$ cat src/rtl/dcache_ctrl_if.sv
// ============================================================================
// Module      : dcache_ctrl_if
// Description : Bundle of every signal between the data-cache miss controller
//               and its neighbours: the LSQ load/store ports, the 4-way data
//               array read/write ports, the victim lookup and the tagged
//               memory bus, plus the performance counters.
//               modport master : the controller (dcache_ctrl)
//               modport slave  : the environment (LSQ, array, memory)
// Revision    : 1.0  initial release
// ============================================================================
`default_nettype none

interface dcache_ctrl_if #(
  parameter int MEM_TAG_W = 4,
  parameter int CNT_W     = 32
) ();
  // LSQ load port
  logic                 ld_req_valid;
  logic [63:0]          ld_req_addr;
  logic                 ld_req_ready;
  logic                 ld_rsp_valid;
  logic [63:0]          ld_rsp_data;
  // LSQ retired-store port
  logic                 st_req_valid;
  logic [63:0]          st_req_addr;
  logic [63:0]          st_req_data;
  logic                 st_req_ready;
  // Data array read port
  logic [63:0]          rd1_addr;
  logic                 rd1_search;
  logic                 rd1_hit_out;
  logic [63:0]          rd1_data_out;
  // Data array write port
  logic [63:0]          wr1_addr;
  logic                 wr1_search;
  logic                 wr1_en;
  logic                 wr1_from_mem;
  logic [63:0]          wr1_data;
  logic                 wr1_dirty;
  logic                 wr1_valid;
  logic                 wr1_hit_out;
  // LRU victim of the set addressed by wr1_addr
  logic                 evicted_valid_out;
  logic                 evicted_dirty_out;
  logic [63:0]          evicted_addr_out;
  logic [63:0]          evicted_data_out;
  // Memory bus
  logic [1:0]           proc2mem_command;
  logic [63:0]          proc2mem_addr;
  logic [63:0]          proc2mem_data;
  logic [MEM_TAG_W-1:0] mem2proc_response;
  logic [MEM_TAG_W-1:0] mem2proc_tag;
  logic [63:0]          mem2proc_data;
  // Performance counters
  logic [CNT_W-1:0]     miss_count;
  logic [CNT_W-1:0]     wb_count;

  modport master (
    input  ld_req_valid, ld_req_addr,
    output ld_req_ready, ld_rsp_valid, ld_rsp_data,
    input  st_req_valid, st_req_addr, st_req_data,
    output st_req_ready,
    output rd1_addr, rd1_search,
    input  rd1_hit_out, rd1_data_out,
    output wr1_addr, wr1_search, wr1_en, wr1_from_mem, wr1_data, wr1_dirty, wr1_valid,
    input  wr1_hit_out,
    input  evicted_valid_out, evicted_dirty_out, evicted_addr_out, evicted_data_out,
    output proc2mem_command, proc2mem_addr, proc2mem_data,
    input  mem2proc_response, mem2proc_tag, mem2proc_data,
    output miss_count, wb_count
  );

  modport slave (
    output ld_req_valid, ld_req_addr,
    input  ld_req_ready, ld_rsp_valid, ld_rsp_data,
    output st_req_valid, st_req_addr, st_req_data,
    input  st_req_ready,
    input  rd1_addr, rd1_search,
    output rd1_hit_out, rd1_data_out,
    input  wr1_addr, wr1_search, wr1_en, wr1_from_mem, wr1_data, wr1_dirty, wr1_valid,
    output wr1_hit_out,
    output evicted_valid_out, evicted_dirty_out, evicted_addr_out, evicted_data_out,
    input  proc2mem_command, proc2mem_addr, proc2mem_data,
    output mem2proc_response, mem2proc_tag, mem2proc_data,
    input  miss_count, wb_count
  );
endinterface

`default_nettype wire

$ cat src/rtl/dcache_ctrl.sv
// ============================================================================
// Module      : dcache_ctrl
// Description : Blocking miss controller for the 4-way write-back,
//               write-allocate data cache. Serves hits from the LSQ load and
//               store ports directly against the array; on a miss it writes
//               back a dirty victim, fetches the line over the tagged memory
//               bus, installs it and lets the held request retry as a hit.
//               Ports:
//                 clock, reset : system clock, async active-high reset
//                 bus          : dcache_ctrl_if.master (LSQ, array, memory,
//                                performance counters)
// Revision    : 1.0  initial release
// ============================================================================
`default_nettype none

module dcache_ctrl #(
  parameter int MEM_TAG_W = 4,
  parameter int CNT_W     = 32
) (
  input  logic          clock,
  input  logic          reset,
  dcache_ctrl_if.master bus
);

  localparam logic [1:0] c_BUS_NONE  = 2'd0;
  localparam logic [1:0] c_BUS_LOAD  = 2'd1;
  localparam logic [1:0] c_BUS_STORE = 2'd2;

  typedef enum logic [2:0] {
    IDLE       = 3'd0,
    WB_REQ     = 3'd1,
    FILL_REQ   = 3'd2,
    FILL_WAIT  = 3'd3,
    FILL_WRITE = 3'd4
  } state_t;

  state_t               r_state;
  logic [63:0]          r_miss_addr;
  logic [63:0]          r_fill_data;
  logic [MEM_TAG_W-1:0] r_tag;
  logic [1:0]           r_cmd;
  logic [63:0]          r_mem_addr;
  logic [63:0]          r_mem_data;
  logic                 r_ld_rsp_valid;
  logic [63:0]          r_ld_rsp_data;
  logic [CNT_W-1:0]     r_miss_count;
  logic [CNT_W-1:0]     r_wb_count;

  logic                 w_idle;
  logic                 w_same_line;
  logic                 w_st_accept;
  logic                 w_ld_accept;
  logic                 w_st_miss;
  logic                 w_ld_miss;
  logic                 w_miss;
  logic [63:0]          w_miss_addr;
  logic                 w_tag_match;

  function automatic logic [63:0] line_align(input logic [63:0] a);
    return {a[63:3], 3'b000};
  endfunction

  assign w_idle      = (r_state == IDLE);
  assign w_same_line = (bus.ld_req_addr[63:3] == bus.st_req_addr[63:3]);

  // The write port looks at the store address whenever a store is pending,
  // so wr1_hit_out is only meaningful for the store in that case.
  assign w_st_accept = w_idle & bus.st_req_valid & bus.wr1_hit_out;
  assign w_st_miss   = w_idle & bus.st_req_valid & ~bus.wr1_hit_out;

  // A same-line load behind an accepted store waits one cycle so the array
  // read returns the freshly stored data.
  assign w_ld_accept = w_idle & bus.ld_req_valid & bus.rd1_hit_out &
                       ~(w_st_accept & w_same_line);

  // A load miss is only serviced when no store is pending: the write port
  // (and thus the victim lookup) must point at the load's set.
  assign w_ld_miss   = w_idle & ~bus.st_req_valid & bus.ld_req_valid & ~bus.rd1_hit_out;
  assign w_miss      = w_st_miss | w_ld_miss;
  assign w_miss_addr = bus.st_req_valid ? bus.st_req_addr : bus.ld_req_addr;

  // A latched tag of 0 never matches, so a stale response after reset is ignored.
  assign w_tag_match = (r_tag != '0) && (bus.mem2proc_tag == r_tag);

  // Array port steering
  always_comb begin
    bus.rd1_addr     = bus.ld_req_addr;
    bus.rd1_search   = w_idle & bus.ld_req_valid;
    bus.wr1_addr     = w_miss_addr;
    bus.wr1_search   = w_idle & (bus.st_req_valid | w_ld_miss);
    bus.wr1_en       = w_st_accept;
    bus.wr1_from_mem = 1'b0;
    bus.wr1_data     = bus.st_req_data;
    bus.wr1_dirty    = w_st_accept;
    bus.wr1_valid    = w_st_accept;
    if (r_state == FILL_WRITE) begin
      bus.wr1_addr     = r_miss_addr;
      bus.wr1_search   = 1'b1;
      bus.wr1_en       = 1'b1;
      bus.wr1_from_mem = 1'b1;
      bus.wr1_data     = r_fill_data;
      bus.wr1_dirty    = 1'b0;
      bus.wr1_valid    = 1'b1;
    end
  end

  assign bus.ld_req_ready     = w_ld_accept;
  assign bus.st_req_ready     = w_st_accept;
  assign bus.ld_rsp_valid     = r_ld_rsp_valid;
  assign bus.ld_rsp_data      = r_ld_rsp_data;
  assign bus.proc2mem_command = r_cmd;
  assign bus.proc2mem_addr    = r_mem_addr;
  assign bus.proc2mem_data    = r_mem_data;
  assign bus.miss_count       = r_miss_count;
  assign bus.wb_count         = r_wb_count;

  // Miss FSM; the bus command/address/data are set up on the transition into
  // each request state so they come straight from flops.
  always_ff @(posedge clock or posedge reset) begin
    if (reset) begin
      r_state        <= IDLE;
      r_miss_addr    <= '0;
      r_fill_data    <= '0;
      r_tag          <= '0;
      r_cmd          <= c_BUS_NONE;
      r_mem_addr     <= '0;
      r_mem_data     <= '0;
      r_ld_rsp_valid <= 1'b0;
      r_ld_rsp_data  <= '0;
      r_miss_count   <= '0;
      r_wb_count     <= '0;
    end else begin
      r_ld_rsp_valid <= w_ld_accept;
      if (w_ld_accept) begin
        r_ld_rsp_data <= bus.rd1_data_out;
      end

      case (r_state)
        IDLE: begin
          if (w_miss) begin
            r_miss_addr <= w_miss_addr;
            if (r_miss_count != {CNT_W{1'b1}}) begin
              r_miss_count <= r_miss_count + CNT_W'(1);
            end
            if (bus.evicted_valid_out & bus.evicted_dirty_out) begin
              r_state    <= WB_REQ;
              r_cmd      <= c_BUS_STORE;
              r_mem_addr <= line_align(bus.evicted_addr_out);
              r_mem_data <= bus.evicted_data_out;
            end else begin
              r_state    <= FILL_REQ;
              r_cmd      <= c_BUS_LOAD;
              r_mem_addr <= line_align(w_miss_addr);
              r_mem_data <= '0;
            end
          end
        end
        WB_REQ: begin
          if (bus.mem2proc_response != '0) begin
            if (r_wb_count != {CNT_W{1'b1}}) begin
              r_wb_count <= r_wb_count + CNT_W'(1);
            end
            r_state    <= FILL_REQ;
            r_cmd      <= c_BUS_LOAD;
            r_mem_addr <= line_align(r_miss_addr);
            r_mem_data <= '0;
          end
        end
        FILL_REQ: begin
          if (bus.mem2proc_response != '0) begin
            r_tag   <= bus.mem2proc_response;
            r_state <= FILL_WAIT;
            r_cmd   <= c_BUS_NONE;
          end
        end
        FILL_WAIT: begin
          if (w_tag_match) begin
            r_fill_data <= bus.mem2proc_data;
            r_tag       <= '0;
            r_state     <= FILL_WRITE;
          end
        end
        FILL_WRITE: begin
          r_state <= IDLE;
        end
        default: begin
          r_state <= IDLE;
          r_cmd   <= c_BUS_NONE;
        end
      endcase
    end
  end

endmodule

`default_nettype wire

$ cat src/flat_wrapper.sv
// flat-port wrapper written by rule: the top's interface ports become plain ports
module dcache_ctrl_flat 
#(
  parameter int MEM_TAG_W = 4,
  parameter int CNT_W     = 32
)
  (clock, reset, bus_ld_req_valid, bus_ld_req_addr, bus_ld_req_ready, bus_ld_rsp_valid, bus_ld_rsp_data, bus_st_req_valid, bus_st_req_addr, bus_st_req_data, bus_st_req_ready, bus_rd1_addr, bus_rd1_search, bus_rd1_hit_out, bus_rd1_data_out, bus_wr1_addr, bus_wr1_search, bus_wr1_en, bus_wr1_from_mem, bus_wr1_data, bus_wr1_dirty, bus_wr1_valid, bus_wr1_hit_out, bus_evicted_valid_out, bus_evicted_dirty_out, bus_evicted_addr_out, bus_evicted_data_out, bus_proc2mem_command, bus_proc2mem_addr, bus_proc2mem_data, bus_mem2proc_response, bus_mem2proc_tag, bus_mem2proc_data, bus_miss_count, bus_wb_count);
  dcache_ctrl_if #(.MEM_TAG_W(MEM_TAG_W), .CNT_W(CNT_W)) bus_i ();
  input  logic clock;
  input  logic reset;
  input wire logic [$bits(bus_i.ld_req_valid)-1:0] bus_ld_req_valid;
  input wire logic [$bits(bus_i.ld_req_addr)-1:0] bus_ld_req_addr;
  output wire logic [$bits(bus_i.ld_req_ready)-1:0] bus_ld_req_ready;
  output wire logic [$bits(bus_i.ld_rsp_valid)-1:0] bus_ld_rsp_valid;
  output wire logic [$bits(bus_i.ld_rsp_data)-1:0] bus_ld_rsp_data;
  input wire logic [$bits(bus_i.st_req_valid)-1:0] bus_st_req_valid;
  input wire logic [$bits(bus_i.st_req_addr)-1:0] bus_st_req_addr;
  input wire logic [$bits(bus_i.st_req_data)-1:0] bus_st_req_data;
  output wire logic [$bits(bus_i.st_req_ready)-1:0] bus_st_req_ready;
  output wire logic [$bits(bus_i.rd1_addr)-1:0] bus_rd1_addr;
  output wire logic [$bits(bus_i.rd1_search)-1:0] bus_rd1_search;
  input wire logic [$bits(bus_i.rd1_hit_out)-1:0] bus_rd1_hit_out;
  input wire logic [$bits(bus_i.rd1_data_out)-1:0] bus_rd1_data_out;
  output wire logic [$bits(bus_i.wr1_addr)-1:0] bus_wr1_addr;
  output wire logic [$bits(bus_i.wr1_search)-1:0] bus_wr1_search;
  output wire logic [$bits(bus_i.wr1_en)-1:0] bus_wr1_en;
  output wire logic [$bits(bus_i.wr1_from_mem)-1:0] bus_wr1_from_mem;
  output wire logic [$bits(bus_i.wr1_data)-1:0] bus_wr1_data;
  output wire logic [$bits(bus_i.wr1_dirty)-1:0] bus_wr1_dirty;
  output wire logic [$bits(bus_i.wr1_valid)-1:0] bus_wr1_valid;
  input wire logic [$bits(bus_i.wr1_hit_out)-1:0] bus_wr1_hit_out;
  input wire logic [$bits(bus_i.evicted_valid_out)-1:0] bus_evicted_valid_out;
  input wire logic [$bits(bus_i.evicted_dirty_out)-1:0] bus_evicted_dirty_out;
  input wire logic [$bits(bus_i.evicted_addr_out)-1:0] bus_evicted_addr_out;
  input wire logic [$bits(bus_i.evicted_data_out)-1:0] bus_evicted_data_out;
  output wire logic [$bits(bus_i.proc2mem_command)-1:0] bus_proc2mem_command;
  output wire logic [$bits(bus_i.proc2mem_addr)-1:0] bus_proc2mem_addr;
  output wire logic [$bits(bus_i.proc2mem_data)-1:0] bus_proc2mem_data;
  input wire logic [$bits(bus_i.mem2proc_response)-1:0] bus_mem2proc_response;
  input wire logic [$bits(bus_i.mem2proc_tag)-1:0] bus_mem2proc_tag;
  input wire logic [$bits(bus_i.mem2proc_data)-1:0] bus_mem2proc_data;
  output wire logic [$bits(bus_i.miss_count)-1:0] bus_miss_count;
  output wire logic [$bits(bus_i.wb_count)-1:0] bus_wb_count;
  assign bus_i.ld_req_valid = bus_ld_req_valid;
  assign bus_i.ld_req_addr = bus_ld_req_addr;
  assign bus_ld_req_ready = bus_i.ld_req_ready;
  assign bus_ld_rsp_valid = bus_i.ld_rsp_valid;
  assign bus_ld_rsp_data = bus_i.ld_rsp_data;
  assign bus_i.st_req_valid = bus_st_req_valid;
  assign bus_i.st_req_addr = bus_st_req_addr;
  assign bus_i.st_req_data = bus_st_req_data;
  assign bus_st_req_ready = bus_i.st_req_ready;
  assign bus_rd1_addr = bus_i.rd1_addr;
  assign bus_rd1_search = bus_i.rd1_search;
  assign bus_i.rd1_hit_out = bus_rd1_hit_out;
  assign bus_i.rd1_data_out = bus_rd1_data_out;
  assign bus_wr1_addr = bus_i.wr1_addr;
  assign bus_wr1_search = bus_i.wr1_search;
  assign bus_wr1_en = bus_i.wr1_en;
  assign bus_wr1_from_mem = bus_i.wr1_from_mem;
  assign bus_wr1_data = bus_i.wr1_data;
  assign bus_wr1_dirty = bus_i.wr1_dirty;
  assign bus_wr1_valid = bus_i.wr1_valid;
  assign bus_i.wr1_hit_out = bus_wr1_hit_out;
  assign bus_i.evicted_valid_out = bus_evicted_valid_out;
  assign bus_i.evicted_dirty_out = bus_evicted_dirty_out;
  assign bus_i.evicted_addr_out = bus_evicted_addr_out;
  assign bus_i.evicted_data_out = bus_evicted_data_out;
  assign bus_proc2mem_command = bus_i.proc2mem_command;
  assign bus_proc2mem_addr = bus_i.proc2mem_addr;
  assign bus_proc2mem_data = bus_i.proc2mem_data;
  assign bus_i.mem2proc_response = bus_mem2proc_response;
  assign bus_i.mem2proc_tag = bus_mem2proc_tag;
  assign bus_i.mem2proc_data = bus_mem2proc_data;
  assign bus_miss_count = bus_i.miss_count;
  assign bus_wb_count = bus_i.wb_count;
  dcache_ctrl #(.MEM_TAG_W(MEM_TAG_W), .CNT_W(CNT_W)) u_core (.clock(clock), .reset(reset), .bus(bus_i));
endmodule
$ cat config.mk
export PLATFORM = ihp-sg13g2
export DESIGN_NAME = dcache_ctrl_flat
export DESIGN_NICKNAME = d
export VERILOG_FILES = /design/src/rtl/dcache_ctrl_if.sv /design/src/rtl/dcache_ctrl.sv /design/src/flat_wrapper.sv
export SDC_FILE = /design/constraint.sdc
export NUM_CORES = 1
export LEC_CHECK = 0
export BUFFER_PORTS_ARGS = -buffer_cell sg13g2_buf_4
export CELL_PAD_IN_SITES_DETAIL_PLACEMENT = 1
export CELL_PAD_IN_SITES_GLOBAL_PLACEMENT = 2
export CORE_MARGIN = 20
export CORE_UTILIZATION = 32
export CTS_CLUSTER_SIZE = 5
export DETAILED_ROUTE_END_ITERATION = 6
export HOLD_SLACK_MARGIN = 0.12
export PLACE_DENSITY_LB_ADDON = 0.1
export SLEW_MARGIN = 20
export SYNTH_ARGS = -nofsm -noshare
export SYNTH_HDL_FRONTEND = slang
export SYNTH_SLANG_ARGS = --single-unit
$ cat constraint.sdc
create_clock -name clock -period 12.9 [get_ports clock]
set_clock_uncertainty 0.1 [all_clocks]
set_input_delay 3.225 -clock clock [delete_from_list [all_inputs] [get_ports clock]]
set_output_delay 3.225 -clock clock [all_outputs]
set_load 0.03 [all_outputs]
==> metrics.cfg, run 1 <==
[status]
status=complete, but fails checks
violations=max-fanout violations

[yosys]
yosys.cell_types.count=34
synth.most_common_cell=dfrbpq_1
avgSynthCellArea_um2=19.3
synthSimpleGateAreaFrac_pct=11.2
yosysTopAreaCell=dfrbpq_1
synth_comb_area_leader=multiplexers
synth_xor_area_share_pct=4.47
yosys_warnings=1
yosys-top-cells-area=dfrbpq_1, mux2_1, o21ai_1, nand2_1, buf_1
synth-compound-area-share_pct=7.12
yosys-top-cells-count=dfrbpq_1, mux2_1, o21ai_1
syn_area_um2=36700
synthFlopType=dfrbpq_1
netlist_instances=1901
ys_seq_elements=391
synth_mux_area_share_pct=19.3
synth_top_cell_area_share_pct=52.2
ys_seq_area_share_pct=52.2

[clock_network]
cts_tree=done
clk_latency_ps=330
path_clk_slew_ps=20
ctsRootBufferMaster=buf_16
cts_hold_buffers=0
cts_buffer_depth=3
cts_setup_buffers=0
htree_levels=4
cts_made_buffers=96
clkSinkCount=391
cts_resized=0

[finish]
drive_above_1_share_pct=35.3
area_growth_pct=47.4
diodes=0
stdcell_count=2921
nNetsFinal=3384

[worst_setup_path]
regToRegEndpoint=u_core.bus.ld_rsp_data[13]
criticalPathCategory=in2out
crit_arrival_ps=5070
r2r_start=u_core.r_state[2]
slowest_stage=buf_1
reg2reg_setup_slack_ps=9880
cpPeakStageDelay_ps=290
worstPathMaxFanout=8
path_cells=buf_4 -> buf_1 -> buf_1 -> buf_1 -> buf_1 -> buf_1 -> mux2_1 -> mux2_1 -> buf_4
cp-start-kind=input pin
path_common_cell=buf_1
crit_required_ps=9570
worst_setup_path_end_kind=output port
r2r_cells=12

[global_routing]
grt_util_all_layers_pct=11.9
grt_max_degree=17
grt_pass1_wl_um=183000
busiest_layer=Metal2
antenna_found_initial=1
grtUsagemetal4_pct=0.215
gr-total-overflow=0
grt_use_metal3_pct=20.3
grt_pass1_vias=19500
grtUsagemetal2_pct=27.8

[floorplan]
io_pins=923
start_util_pct=32.6
std_cell_rows=88
die_w_um=378
nWellTaps=0
fp.dieH_um=378
die_area_um2=143000
core_area_um2=112000

[route]
vias=17300
remaining_drc_errors=0
drt_iter0_markers=829
firstDrtPassIters=4
wl_um=134000
vias_per_cell=5.91
antenna_left=0
drt-wirelength-per-cell_um=45.9

[pwr]
power_density_nw_per_um2=97.1
leakage_nw=3940
ir_drop_uv=3690

[timing]
period_share_pct=65.1
worst-slew-pin-transition_ps=476
setup_violations=0
maxSlewHeadroom_pct=81.0
finalHoldViolCount=0
tns_ps=0
min_period_ps=8400
rsz0062_at_grt=false
drv_fanout=1
slew_violations=0
fmax_mhz=119

[worst_hold_path]
hold_end=u_core.bus.proc2mem_addr[5]
hp-start=u_core.bus.proc2mem_addr[5]
min-delay-path-class=reg2reg
hold_path_depth=2

[job]
cap_violations=0

[placed_design]
post-dp-hpwl_um=116000
portBuffers=916
gp_congestion=0.676
placed_cells=2822

power breakdown:
part           total (mW)  internal, mW  switching [mW]
Combinational        1.28         0.578           0.706
Clock                1.55          1.09           0.457
Sequential           2.41          2.23           0.181
critical path: cells and delay by family:
| family | cells | cell delay [ps] |
|---|---|---|
| muxes | 2 | 430 |
| buffers and inverters | 7 | 1420 |
sequential cells by signal (all words and copies together) (netlist names):
| register | flops |
|---|---|
| u_core.bus.ld_rsp_data | 64 |
| u_core.bus.proc2mem_data | 64 |
| u_core.r_fill_data | 64 |
| u_core.r_miss_addr | 64 |
| u_core.bus.proc2mem_addr | 61 |
| u_core.bus.miss_count | 32 |
| u_core.bus.wb_count | 32 |
| u_core.r_tag | 4 |
| u_core.r_state | 3 |
| u_core.bus.proc2mem_command | 2 |
| u_core.bus.ld_rsp_valid | 1 |
final cells by class:
cell class / instances / area (µm²)
sequential: 391 / 19200
inverter: 23 / 125
clock inverter: 1 / 5.44
fill: 7088 / 58400
clock buffer: 98 / 4420
tie: 3 / 21.8
multi-input combinational: 1273 / 15400
timing repair buffer: 1132 / 14900
layout by cell type, fill, tap and decap left out, types with 6 or more instances in the layout:
cell type / instances
a21oi_1: 19
and2_1: 11
and3_1: 7
and4_1: 6
buf_1: 216
buf_16: 97
buf_4: 916
dfrbpq_1: 391
inv_1: 24
mux2_1: 390
nand2_1: 221
nand3_1: 29
nand4_1: 19
nor2_1: 85
nor2b_1: 65
nor3_2: 6
nor4_1: 11
nor4_2: 8
o21ai_1: 255
xnor2_1: 60
xor2_1: 53
worst max path at each step:
stage	from	end	cells past startpoint
6_report	bus_st_req_valid	bus_wr1_addr[17]	9
3_3_place_gp	bus_st_req_valid	bus_wr1_addr[17]	9
3_5_place_dp	bus_st_req_valid	bus_wr1_addr[17]	9
5_1_grt	bus_st_req_valid	bus_wr1_addr[28]	9
4_1_cts	bus_st_req_valid	bus_wr1_addr[17]	9
2_1_floorplan	reset	u_core.bus.ld_rsp_data[0]	1
through the flow:
stage	hold slack, ps	util [%]	worst slack [ps]	area (µm²)	power [mW]
after floorplan	186	-	2790	36700	3.10
after global placement	175	44.1	4460	49600	3.69
after detailed placement	178	44.1	4430	49600	3.72
after CTS	185	48.1	4420	54000	5.28
after global routing	194	48.1	4320	54000	5.44
final	180	48.1	4500	54000	5.25
logic make-up after synthesis:
logic type / count (synthesis)
xor+xnor: 113
buf+inv: 236
simple gates: 486
flops: 391
mux: 390
compound gates: 284
other cells: 1
layer usage:
layer	part of all wire [%]	wire (µm)	vias up
Metal1	-	-	8791
Metal2	51	68800	8337
Metal3	47	63400	121
Metal4	1.2	1590	12
Metal5	0.14	183	-
Power figures use the tool's default switching activity.
==> run 2: changes to the inputs <==
Settings changed: CORE_UTILIZATION 32 to 29.
Clock period 12.9 ns to 7.35 ns, I/O delays scaled along.
==> run 2 against run 1 <==
  * The flow still finishes with violations (max-fanout violations)
  * Critical endpoint is now bus_ld_req_ready
  * Die area up 9.2%
  * Sequential share of layout area barely moved
  * Final cell count barely moved
  * Final area hardly changed
  * Worst setup slack got worse by 2500 ps
  * Register-to-register slack worse by 5800 ps
  * Critical path depth decreased by 2
  * Power is 76% higher
  * Via count up 0.24%
  * Wire length grew 0.48%
==> metrics.cfg, run 2 (synthesis results as in run 1) <==
[clock_network]
clk_latency_ps=340  ; about the same
htree_levels=4  ; unchanged
cts_made_buffers=96  ; unchanged
cts_hold_buffers=0  ; unchanged
cts_resized=0  ; unchanged
ctsRootBufferMaster=buf_16
cts_setup_buffers=0  ; unchanged
clkSinkCount=391  ; unchanged
cts_buffer_depth=3  ; unchanged
path_clk_slew_ps=20  ; about the same
cts_tree=done

[finish]
layout_common_cells=buf_4, dfrbpq_1, mux2_1, o21ai_1, nand2_1
postLayoutCoreUtil_pct=43.3  ; -4.8 points
design_area_um2=54100  ; about the same
drive_above_1_share_pct=35.4  ; +0.078 points
stdcell_count=2923  ; +0.068%
area_growth_pct=47.4  ; about the same
diodes=0  ; unchanged
nNetsFinal=3386  ; +0.059%
final_common_cell=buf_4

[timing]
tns_ps=0  ; unchanged
period_share_pct=72.6
drv_fanout=1  ; unchanged
slew_violations=0  ; unchanged
setup_violations=0  ; unchanged
finalHoldViolCount=0  ; unchanged
rsz0062_at_grt=false
maxSlewHeadroom_pct=69.2  ; -12 points
fmax_mhz=187
worst-slew-pin-transition_ps=773  ; +297 ps
min_period_ps=5330

[global_routing]
grt_max_degree=17  ; unchanged
grt_util_all_layers_pct=10.9  ; -1.0 points
antenna_found_initial=0  ; -1
grt_pass1_vias=19500  ; -0.30%
grt_pass1_wl_um=182000  ; -0.60%
gr-total-overflow=0  ; unchanged

[worst_setup_path]
r2r_cells=13  ; +1
cp.depth=7  ; -2
cp-start-kind=input pin
worst_setup_path_end_kind=output port
path_cells=buf_4 -> xor2_1 -> nor4_1 -> nand4_1 -> nor4_1 -> a21oi_2 -> buf_4
cpPeakStageDelay_ps=450  ; +160 ps
worstPathMaxFanout=5  ; -3
criticalPathCategory=in2out
path_buf_inv=2  ; -5
path_delay_family=simple AND/OR/NAND/NOR gates
crit_required_ps=5410  ; -4160 ps
slowest_stage=nor4_1
crit_arrival_ps=3400  ; -1670 ps

[floorplan]
die_area_um2=156000  ; +9.2%
nWellTaps=0  ; unchanged
start_util_pct=29.4  ; -3.3 points
std_cell_rows=93  ; +5.7%
fp.dieH_um=396  ; +4.5%
core_area_um2=125000  ; +11%
io_pins=923  ; unchanged
die_w_um=396  ; +4.5%

[route]
firstDrtPassIters=4  ; unchanged
wl_um=135000  ; +0.48%
drt-wirelength-per-cell_um=46.1  ; +0.41%
vias=17300  ; +0.24%
remaining_drc_errors=0  ; unchanged
vias_per_cell=5.92  ; +0.17%
drt_iter0_markers=794  ; -4.2%
antenna_left=0  ; unchanged

[worst_hold_path]
hold_path_depth=2  ; unchanged
min-delay-path-class=reg2reg

[placed_design]
gp_congestion=0.664  ; -1.8%
placed_cell_area_um2=49600  ; about the same
portBuffers=916  ; unchanged
placed_cells=2824  ; +0.071%
post-dp-hpwl_um=116000  ; +0.34%

[status]
violations=max-fanout violations
status=complete, but fails checks

[pwr]
ir_drop_uv=2830  ; -23%
leakage_nw=4710  ; +20%
power_density_nw_per_um2=171  ; +76%

[job]
cap_violations=0  ; unchanged

-- run 2: cell type report --
cell class                 count  area, µm²
tie                            3       21.8
timing repair buffer        1134      14900
clock inverter                 1       5.44
sequential                   391      19200
fill                        8130      70800
clock buffer                  98       4420
multi-input combinational   1273      15400
inverter                      23        127
-- run 2: routing by layer --
layer   wire [µm]  vias up  global-route usage, %
Metal1          -     8803                      -
Metal2      68700     8362                   25.4
Metal3      64300      138                   18.8
Metal4       1730        0                      0
Metal5          0        -                      0
-- run 2: final timing paths --
path                                              start  slack [ps]                            to
max                                  bus_ld_req_addr[4]        2020              bus_ld_req_ready
min reg2reg                u_core.bus.proc2mem_data[42]         180  u_core.bus.proc2mem_data[42]
max reg2reg                           u_core.r_state[2]        4040    u_core.bus.ld_rsp_data[14]
min in group asynchronous                         reset        1690        u_core.r_fill_data[57]
min                        u_core.bus.proc2mem_data[42]         180  u_core.bus.proc2mem_data[42]
max in group asynchronous                         reset        3800        u_core.r_miss_addr[37]
-- run 2: power breakdown --
part / switching [mW] / internal (mW)
clock: 0.808 / 1.92
sequential: 0.306 / 3.91
combinational: 1.26 / 1.02
-- run 2: worst reg2reg max path, stage delays in order (launching register included) --
cell and delay, ps:
dfrbpq_1 170, buf_1 140, nor3_2 240, and2_1 160, nand2_1 210, a21oi_2 360, buf_1 290, buf_1 210
buf_1 220, buf_1 200, buf_1 180, buf_1 240, buf_1 260, mux2_1 210
-- run 2: metrics by stage --
| stage | worst slack [ps] | hold slack, ps | total power [mW] |
|---|---|---|---|
| 2_1_floorplan | 1890 | 186 | 5.40 |
| 3_3_place_gp | 1900 | 173 | 6.50 |
| 3_5_place_dp | 1890 | 179 | 6.54 |
| 4_1_cts | 1880 | 185 | 9.29 |
| 5_1_grt | 1820 | 197 | 9.59 |
| 6_report | 2020 | 181 | 9.23 |
==> run 3: changes to the inputs <==
Clock period 7.35 ns to 4.3 ns, I/O delays scaled along.
==> run 3 against run 2 <==
  * The flow still finishes with violations (max-fanout violations)
  * Clock power is 71% higher
  * Via count increased by 0.48%
  * Non-clock buffer count rose by 8
  * Largest power group unchanged
  * Highest routed layer unchanged
==> metrics.cfg, run 3 (synthesis results as in run 1) <==
[finish]
final_common_cell=buf_4
diodes=0  ; unchanged
fillers=8103  ; -0.33%
nNetsFinal=3394  ; +0.24%
layout_common_cells=buf_4, dfrbpq_1, mux2_1, o21ai_1, nand2_1
drive_above_1_share_pct=35.7  ; +0.31 points
area_growth_pct=47.8
stdcell_count=2931  ; +0.27%
ff_latch_area_um2=19200  ; unchanged
multi_input_area_um2=15400  ; unchanged

[timing]
rsz0062_at_grt=false
min_period_ps=3570
drv_fanout=1  ; unchanged
whs_ps=180  ; -0.798 ps
fmax_mhz=280
maxSlewHeadroom_pct=71.7  ; +2.5 points
finalHoldViolCount=0  ; unchanged
tns_ps=0  ; unchanged
period_share_pct=83.0
setup_violations=0  ; unchanged
slew_violations=0  ; unchanged
worst-slew-pin-transition_ps=710  ; -63.0 ps

[worst_hold_path]
hp-start=u_core.bus.proc2mem_data[63]
min-delay-path-class=reg2reg

[pwr]
pwr-share-seq_pct=45.6  ; about the same
clkPwrFrac_pct=29.5  ; about the same
ir_drop_uv=8870  ; +210%
intPower_mw=11.7  ; +71%
power_density_nw_per_um2=292  ; +71%
switching_power_mw=4.09  ; +72%
leakage_nw=4710  ; -0.11%
combPwrFrac_pct=24.8  ; about the same
switching_share_pct=25.9  ; +0.14 points

[worst_setup_path]
critPathLaunch=bus_st_req_valid
crit_required_ps=3120  ; -2290 ps
cp-start-kind=input pin
r2r_start=u_core.r_state[2]
criticalPathCategory=in2out
regToRegEndpoint=u_core.bus.ld_rsp_data[63]
reg2reg_setup_slack_ps=1630  ; -2410 ps
worstPathMaxFanout=8  ; +3
r2r_cells=11  ; -2
endpoint=bus_wr1_addr[11]
worst_setup_path_end_kind=output port
crit_arrival_ps=2390  ; -1010 ps

[floorplan]
core_area_um2=125000  ; unchanged
nWellTaps=0  ; unchanged
start_util_pct=29.4  ; unchanged
io_pins=923  ; unchanged
fp.dieH_um=396  ; unchanged
std_cell_rows=93  ; unchanged
die_w_um=396  ; unchanged
die_area_um2=156000  ; unchanged

[route]
vias=17400  ; +0.48%
firstDrtPassIters=4  ; unchanged
antenna_left=0  ; unchanged
vias_per_cell=5.93  ; +0.21%
wl_um=137000  ; +1.9%
drt-wirelength-per-cell_um=46.8  ; +1.6%
remaining_drc_errors=0  ; unchanged
drt_iter0_markers=781  ; -1.6%

[clock_network]
clkSinkCount=391  ; unchanged
cts_made_buffers=96  ; unchanged
ctsRootBufferMaster=buf_16
path_clk_slew_ps=20  ; about the same
cts_buffer_depth=3  ; unchanged
cts_tree=done
htree_levels=4  ; unchanged
clk_latency_ps=360  ; +20 ps
cts_setup_buffers=0  ; unchanged

[global_routing]
grt_max_degree=17  ; unchanged
grt_pass1_wl_um=185000  ; +1.7%
gr-total-overflow=0  ; unchanged
grt_pass1_vias=19300  ; -0.98%
antenna_found_initial=0  ; unchanged
grt_util_all_layers_pct=11.1  ; +0.22 points

[placed_design]
portBuffers=916  ; unchanged
post-dp-hpwl_um=118000  ; +1.8%
placed_cells=2831  ; +0.25%
gp_congestion=0.665  ; +0.23%

[job]
cap_violations=0  ; unchanged

[status]
status=complete, but fails checks
violations=max-fanout violations

-- run 3: changes by cell type in the layout (fill, tap and decap cells not counted), sizes merged --
| cell | delta |
|---|---|
| buf | +7 |
| dlygate4sd3 | +1 |
-- run 3: repair_timing --
item	CTS	global route
resized for setup	0	0
hold buffers	0	1
hold endpoints to repair	0	1
-- run 3: power by group through the flow --
stage / Sequential, mW / Combinational (mW) / Clock [mW]
5_1_grt: 7.32 / 4.24 / 4.89
3_5_place_dp: 7.25 / 3.97 / 0
6_report: 7.22 / 3.93 / 4.67
4_1_cts: 7.23 / 3.98 / 4.72
2_1_floorplan: 7.67 / 1.52 / 0
3_3_place_gp: 7.22 / 3.92 / 0
-- run 3: how the worst min path moves through the flow --
stage                                        end  slack [ps]  depth (start not counted)
CTS                 u_core.bus.proc2mem_data[27]         180                          2
global route        u_core.bus.proc2mem_addr[56]         120                          2
detailed placement  u_core.bus.proc2mem_data[29]         180                          2
global placement    u_core.bus.proc2mem_data[49]         170                          2
finish              u_core.bus.proc2mem_data[63]         180                          2
floorplan                        u_core.r_tag[0]         190                          2
-- run 3: worst max-delay path, cell delays in order --
cell and delay, ps:
buf_4 80, buf_2 190, buf_2 220, buf_1 230, mux2_1 300, mux2_1 160, buf_4 110
-- run 3: final cells by class --
cell class / count / area share [%]
repair buffers: 1142 / 27.7
flip-flops and latches: 391 / 35.4
clock inverters: 1 / 0.0100
inverters: 23 / 0.241
clock buffers: 98 / 8.17
tie cells: 3 / 0.0402
multi-input cells: 1273 / 28.5
-- run 3: per-layer routing --
| layer | GRT usage (%) | up-vias | wire length (µm) |
|---|---|---|---|
| Metal1 | - | 8814 | - |
| Metal2 | 26.6 | 8459 | 72600 |
| Metal3 | 18.5 | 113 | 63600 |
| Metal4 | 0.110 | 0 | 1050 |
| Metal5 | 0 | - | 0 |
-- run 3: stage by stage --
step	instance area [µm²]	setup slack, ps	power, mW	util (%)
2_1_floorplan	36700	1220	9.20	-
3_5_place_dp	49700	577	11.2	39.8
6_report	54200	733	15.8	43.4
4_1_cts	54200	564	15.9	43.4
5_1_grt	54200	519	16.4	43.4
3_3_place_gp	49700	592	11.1	39.8
